File: config.mk
export PLATFORM = asap7
export DESIGN_NAME = alu_ccr_ctrl
export DESIGN_NICKNAME = d
export VERILOG_FILES = /design/src/rtl/alu_pkg.sv /design/src/rtl/ccr_stack.sv /design/src/rtl/alu_ccr_ctrl.sv
export SDC_FILE = /design/constraint.sdc
export NUM_CORES = 1
export LEC_CHECK = 0
export ABC_AREA = 0
export BUFFER_PORTS_ARGS = -buffer_cell BUFx2_ASAP7_75t_R
export CAP_MARGIN = 15
export CORE_MARGIN = 1
export CORE_UTILIZATION = 33
export CORNER = BC
export CTS_CLUSTER_DIAMETER = 20
export DETAILED_ROUTE_END_ITERATION = 16
export GPL_TIMING_DRIVEN = 0
export PLACE_DENSITY_LB_ADDON = 0.05
export SYNTH_ARGS = -nofsm -noshare
export SYNTH_HDL_FRONTEND = slang
export SYNTH_HIERARCHICAL = 1
export SYNTH_MINIMUM_KEEP_SIZE = 0
export SYNTH_SLANG_ARGS = --single-unit
File: constraint.sdc
# times in ps, capacitances in fF
create_clock -name clk -period 590 [get_ports clk]
set_input_delay 147.5 -clock clk [delete_from_list [all_inputs] [get_ports clk]]
set_output_delay 147.5 -clock clk [all_outputs]
set_load 2 [all_outputs]
File: src/rtl/alu_pkg.sv
// Shared ALU definitions: function codes, CCR flag indices,
// branch condition encodings and CCR sequencer states.
package alu_pkg;

    localparam logic [5:0] ALU_FUN_ADD  = 6'd2;
    localparam logic [5:0] ALU_FUN_SUB  = 6'd3;
    localparam logic [5:0] ALU_FUN_OR   = 6'd5;
    localparam logic [5:0] ALU_FUN_RLC  = 6'd6;
    localparam logic [5:0] ALU_FUN_RRC  = 6'd7;
    localparam logic [5:0] ALU_FUN_SETC = 6'd8;
    localparam logic [5:0] ALU_FUN_CLRC = 6'd9;
    localparam logic [5:0] ALU_FUN_NOT  = 6'd14;
    localparam logic [5:0] ALU_FUN_NEG  = 6'd15;
    localparam logic [5:0] ALU_FUN_INC  = 6'd16;
    localparam logic [5:0] ALU_FUN_DEC  = 6'd17;
    localparam logic [5:0] ALU_FUN_LOOP = 6'd22;

    localparam int FLAG_Z = 0;
    localparam int FLAG_N = 1;
    localparam int FLAG_C = 2;
    localparam int FLAG_V = 3;

    localparam logic [1:0] BR_JZ = 2'd0;
    localparam logic [1:0] BR_JN = 2'd1;
    localparam logic [1:0] BR_JC = 2'd2;
    localparam logic [1:0] BR_JV = 2'd3;

    typedef enum logic [1:0] {
        CCR_RUN     = 2'd0,
        CCR_SAVE    = 2'd1,
        CCR_RESTORE = 2'd2
    } ccr_state_e;

    function automatic logic [3:0] upd_mask(input logic [5:0] fun);
        logic [3:0] m;
        m = 4'b0000;
        case (fun)
            ALU_FUN_ADD, ALU_FUN_SUB:
                m = 4'b1111;
            ALU_FUN_OR, ALU_FUN_NOT, ALU_FUN_NEG,
            ALU_FUN_INC, ALU_FUN_DEC, ALU_FUN_LOOP: begin
                m[FLAG_N] = 1'b1;
                m[FLAG_Z] = 1'b1;
            end
            ALU_FUN_RLC, ALU_FUN_RRC,
            ALU_FUN_SETC, ALU_FUN_CLRC:
                m[FLAG_C] = 1'b1;
            default:
                m = 4'b0000;
        endcase
        return m;
    endfunction

endpackage

File: src/rtl/ccr_stack.sv
// Shadow CCR LIFO used to save flags across nested interrupts.
module ccr_stack
    import alu_pkg::*;
#(
    parameter int DEPTH = 2,
    parameter int W     = 4,
    parameter int LW    = $clog2(DEPTH + 1)
) (
    input  logic          clk,
    input  logic          reset,
    input  logic          push_i,
    input  logic          pop_i,
    input  logic [W-1:0]  din_i,
    output logic [W-1:0]  top_o,
    output logic [LW-1:0] level_o,
    output logic          full_o,
    output logic          empty_o
);

    logic [W-1:0]  mem_q [DEPTH];
    logic [LW-1:0] lvl_q;

    assign full_o  = (lvl_q == LW'(DEPTH));
    assign empty_o = (lvl_q == '0);
    assign level_o = lvl_q;

    always_ff @(posedge clk) begin
        if (!reset) begin
            lvl_q <= '0;
            for (int i = 0; i < DEPTH; i++) mem_q[i] <= '0;
        end else if (push_i && !full_o) begin
            for (int i = 0; i < DEPTH; i++)
                if (lvl_q == LW'(i)) mem_q[i] <= din_i;
            lvl_q <= lvl_q + LW'(1);
        end else if (pop_i && !empty_o) begin
            lvl_q <= lvl_q - LW'(1);
        end
    end

    always_comb begin
        top_o = '0;
        for (int i = 0; i < DEPTH; i++)
            if (lvl_q == LW'(i + 1)) top_o = mem_q[i];
    end

endmodule

File: src/rtl/alu_ccr_ctrl.sv
// Condition-code register: flag masking/forwarding, branch
// resolution and interrupt save/restore sequencing.
module alu_ccr_ctrl
    import alu_pkg::*;
#(
    parameter int FUN_W      = 6,
    parameter int FLAG_W     = 4,
    parameter int NEST_DEPTH = 2,
    parameter int LW         = $clog2(NEST_DEPTH + 1)
) (
    input  logic              clk,
    input  logic              reset,
    input  logic              stall,
    input  logic              ex_valid,
    input  logic [FUN_W-1:0]  alu_fun,
    input  logic [FLAG_W-1:0] alu_flags,
    input  logic              br_valid,
    input  logic [1:0]        br_cond,
    input  logic              int_req,
    input  logic              rti_req,
    output logic [FLAG_W-1:0] ccr,
    output logic              carry_in,
    output logic              br_taken,
    output logic              int_ack,
    output logic              rti_done,
    output logic              busy,
    output logic [LW-1:0]     nest_lvl
);

    ccr_state_e        state_q, state_d;
    logic [FLAG_W-1:0] ccr_q, ccr_d;
    logic [FLAG_W-1:0] mask, ccr_fwd, clr;
    logic [FLAG_W-1:0] stk_top;
    logic [1:0]        sel;
    logic              run, push, pop;
    logic              stk_full, stk_empty;

    assign run = (state_q == CCR_RUN);

    always_comb begin
        mask = '0;
        if (ex_valid && !stall && run)
            mask = FLAG_W'(upd_mask(alu_fun));
    end

    assign ccr_fwd = (ccr_q & ~mask) | (alu_flags & mask);

    always_comb begin
        sel = 2'(FLAG_Z);
        unique case (br_cond)
            BR_JZ: sel = 2'(FLAG_Z);
            BR_JN: sel = 2'(FLAG_N);
            BR_JC: sel = 2'(FLAG_C);
            BR_JV: sel = 2'(FLAG_V);
        endcase
    end

    assign br_taken = br_valid & ~stall & run & ccr_fwd[sel];
    // a taken branch consumes its flag, overriding any same-cycle set
    assign clr = br_taken ? (FLAG_W'(1) << sel) : '0;

    always_comb begin
        state_d = state_q;
        ccr_d   = ccr_q;
        push    = 1'b0;
        pop     = 1'b0;
        unique case (state_q)
            CCR_RUN: begin
                if (!stall) begin
                    ccr_d = ccr_fwd & ~clr;
                    if (int_req && !stk_full)
                        state_d = CCR_SAVE;
                    else if (rti_req && !stk_empty)
                        state_d = CCR_RESTORE;
                end
            end
            CCR_SAVE: begin
                push    = 1'b1;
                state_d = CCR_RUN;
            end
            CCR_RESTORE: begin
                pop     = 1'b1;
                ccr_d   = stk_top;
                state_d = CCR_RUN;
            end
            default: state_d = CCR_RUN;
        endcase
    end

    always_ff @(posedge clk) begin
        if (!reset) begin
            state_q <= CCR_RUN;
            ccr_q   <= '0;
        end else begin
            state_q <= state_d;
            ccr_q   <= ccr_d;
        end
    end

    ccr_stack #(
        .DEPTH (NEST_DEPTH),
        .W     (FLAG_W),
        .LW    (LW)
    ) u_stack (
        .clk     (clk),
        .reset   (reset),
        .push_i  (push),
        .pop_i   (pop),
        .din_i   (ccr_q),
        .top_o   (stk_top),
        .level_o (nest_lvl),
        .full_o  (stk_full),
        .empty_o (stk_empty)
    );

    assign ccr      = ccr_q;
    assign carry_in = ccr_q[FLAG_C];
    // reset masks the sequencer pulses so an aborted save never acks
    assign int_ack  = reset & (state_q == CCR_SAVE);
    assign rti_done = reset & (state_q == CCR_RESTORE);
    assign busy     = reset & (state_q != CCR_RUN);

endmodule

==> implementation parameters <==
Parameter                              Value

Power
  Static leakage    approximately 14 nW
  Peak supply drop    ~0.59 mV
  Power consumption    80.3 uW
  Fraction of power consumed by the clock network    0.246
  Power spent charging and discharging nets    ~24 uW
  Reg power frac    0.521
  Cell internal pwr    about 57 uW
  Power per cell area    between 3000 and 4000 nW/um^2
  Sw Share    0.293
  Relative contribution of combinational cells to total power    0.234

STA
  Achievable clock frequency    ~2100 MHz
  Worst relative slew slack    0.850
  Number of pins exceeding their max-slew limit in the final report    0
  Setup violators final    0
  Final cycle utilization of the critical path    0.802
  Setup_tns    0 ps
  Min Clock Period, post-route    around 470 ps
  Clock Skew    approximately 2.2 ps
  Hold Vio Cnt, Final    0
  Transition time at the pin with the least slew margin    ~48 ps
  Worst-case hold slack    between 50 and 60 ps
  Setup repair after global routing missed its margin    false

Yosys
  Yosys warns    33
  Post-Syn Nets    between 150 and 200
  Post-synthesis async set-or-reset flop share    0
  Register area share after synthesis    0.268
  Distinct cells, synth    30
  Synthesized instance count    147
  Top FF cell, synth    DFFHQNx1
  Top cells by instance count after synthesis    INVx1 (22), AND2x2 (18), DFFHQNx1 (16)
  Library cell occupying the most area in the post-synthesis netlist    DFFHQNx1
  Count of state elements after synthesis    16
  Synth Area per Inst    approximately 0.12 um^2
  Top-area cell type share of the netlist area    0.268
  Dominant cell by count in the synthesized netlist    INVx1
  Largest cells by area after synthesis    DFFHQNx1 (27%), AND2x2 (9.0%), INVx1 (5.5%)
  Cell area after synthesis    roughly 17 um^2

Clock tree
  Number of post-CTS setup repair buffers    0
  Root Buffer Master    BUFx2
  Clock Tree Buf Depth    2
  Post-cts gate resize count    0
  Clock Latency Late Sink    about 32 ps
  TritonCTS Buffers    3
  Clock tree from TritonCTS    built
  Worst-path clk slew    21 ps
  Count of clock tree sinks    16
  Cts hold-fix bufs    0
  Maximum level of the CTS H-tree    1

Run
  Max-cap viol count    0

Drt
  Antenna Violating Nets Remaining    0
  Number of DRC violations after detailed-routing iteration 0    36
  First-pass iteration count of the detailed router    4
  DRC violations left    0
  Number of vias in the routed layout    1373
  DR vias/cell    around 5.9
  Routed wire length    around 380 um
  WL/cell    1.62 um

Hold path
  Hold path startpoint    u_stack/mem_q[0][1]$_DFFE_PP_
  Kind of path behind the tightest hold check    flip-flop to flip-flop

Global route
  Busiest layer in global routing    M2
  M4 demand-to-capacity share in global routing    0.0175
  Total congestion overflow    0
  M2 usage in global routing    0.122
  Tot GR Track Use    0.0560
  Vias in the first global route    1402
  Global-route wire length before repair    614 um
  Largest net degree at the start of global routing    11
  Global-route M3 utilization    0.107

Final layout
  Share of final-layout standard cells stronger than drive strength 1    0.447
  Final net count    200
  Antenna cells    0
  Filler Cells Inserted    288
  Post-synthesis to final-layout area growth    22.1%

Critical path
  Type of destination of the critical path    output pin
  Launching instance or port of the critical path    ex_valid
  Critical-path maximum fanout    5
  Required time worst endpoint    about 440 ps
  Sort of element at the start of the critical path    primary input
  Worst EP arrival    between 300 and 400 ps
  Category of the critical setup timing path    primary input to output pin
  Reg2reg start    state_q[1]$_SDFFE_PN0P_

Floorplan
  Placement Rows    26
  I/O pin cnt    30
  Die area    around 86 um^2
  Die X-Extent    9.26 um
  Die Y-Extent    just over 9 um
  Initial core utilization    0.343
  Area inside the core boundary    approximately 50 um^2

Placement
  Buffers on Ports    29
  Half-perimeter wire length after detailed placement    around 310 um
  Last weighted congestion value of the routability-driven placer    around 0.51

Run status
  Status    finished, final reports clean
[metal layers]
metal,wire length (um),share of wire
M6,0,0
M2,163,0.43
M3,171,0.46
M5,19,0.051
M7,0,0
M4,21,0.056
[worst max-delay path, stage by stage]
cell	delay, ps
BUFx2	10
INVx1	6
OR5x1	43
OR4x1	29
OA21x2	14
AO222x2	31
OA31x2	24
BUFx2	19
[final cells by class]
type | instances | area, um^2 | area share
multi-input combinational | 100 | 10.9 | 0.511
timing repair buffer | 29 | 2.11 | 0.0995
tap | 52 | 1.52 | 0.0713
inverter | 24 | 1.08 | 0.0508
buffer | 7 | 0.802 | 0.0377
sequential | 16 | 4.67 | 0.219
clock buffer | 3 | 0.219 | 0.0103
[cells by family after synthesis]
logic type | Yosys count | share of synthesized area
xor gates and xnor gates | 1 | 0.00921
buffers and inverters | 31 | 0.108
and+or+nand+nor | 63 | 0.346
AOI/OAI and AO/OA | 36 | 0.269
DFF | 16 | 0.268
[power by group through the flow]
stage                     clock, mW  sequential, mW  combinational [mW]
after floorplan                   0          0.0434              0.0130
after CTS                    0.0197          0.0418              0.0189
after global placement            0          0.0434              0.0188
after global routing         0.0209          0.0418              0.0197
after detailed placement          0          0.0434              0.0189
final                        0.0197          0.0418              0.0188
[per-stage QoR]
stage	setup slack, ps	std cells	utilization	area [um^2]
after global placement	116	228	0.414	21.0
after detailed placement	116	228	0.414	21.0
final	117	231	0.418	21.3
after global routing	111	231	0.418	21.3
after CTS	116	231	0.418	21.3
after floorplan	152	147	-	17.4
[registers in the layout, indices dropped and copies added, names as in the netlist]
| signal | count |
|---|---|
| ccr | 4 |
| u_stack/mem_q | 8 |
| state_q | 2 |
| u_stack/level_o | 2 |
[path summary, 6_finish.rpt]
check	endpoint	slack, ps	cells past startpoint
max	br_taken	117	8
min	u_stack/mem_q[0][1]$_DFFE_PP_	55	2
max reg2reg	ccr[1]$_SDFFE_PN0P_	355	7
min reg2reg	u_stack/mem_q[0][1]$_DFFE_PP_	55	2
[cells in the final DEF, fill, tap and decap left out, drive strengths merged]
cell,instances
AOI211,1
OR4,2
OAI21,1
OR3,7
AOI21,3
OR2,3
OA21,6
DFFHQN,16
AOI221,2
INV,24
NAND2,8
AND3,5
NOR2,9
OA211,4
OAI22,4
AND2,18
AND5,5
AOI22,2
AND4,2
OA31,2
OR5,1
NOR3,3
XNOR2,1
AO222,3
BUF,39
AO21,8
Power figures use the tool's default switching activity.
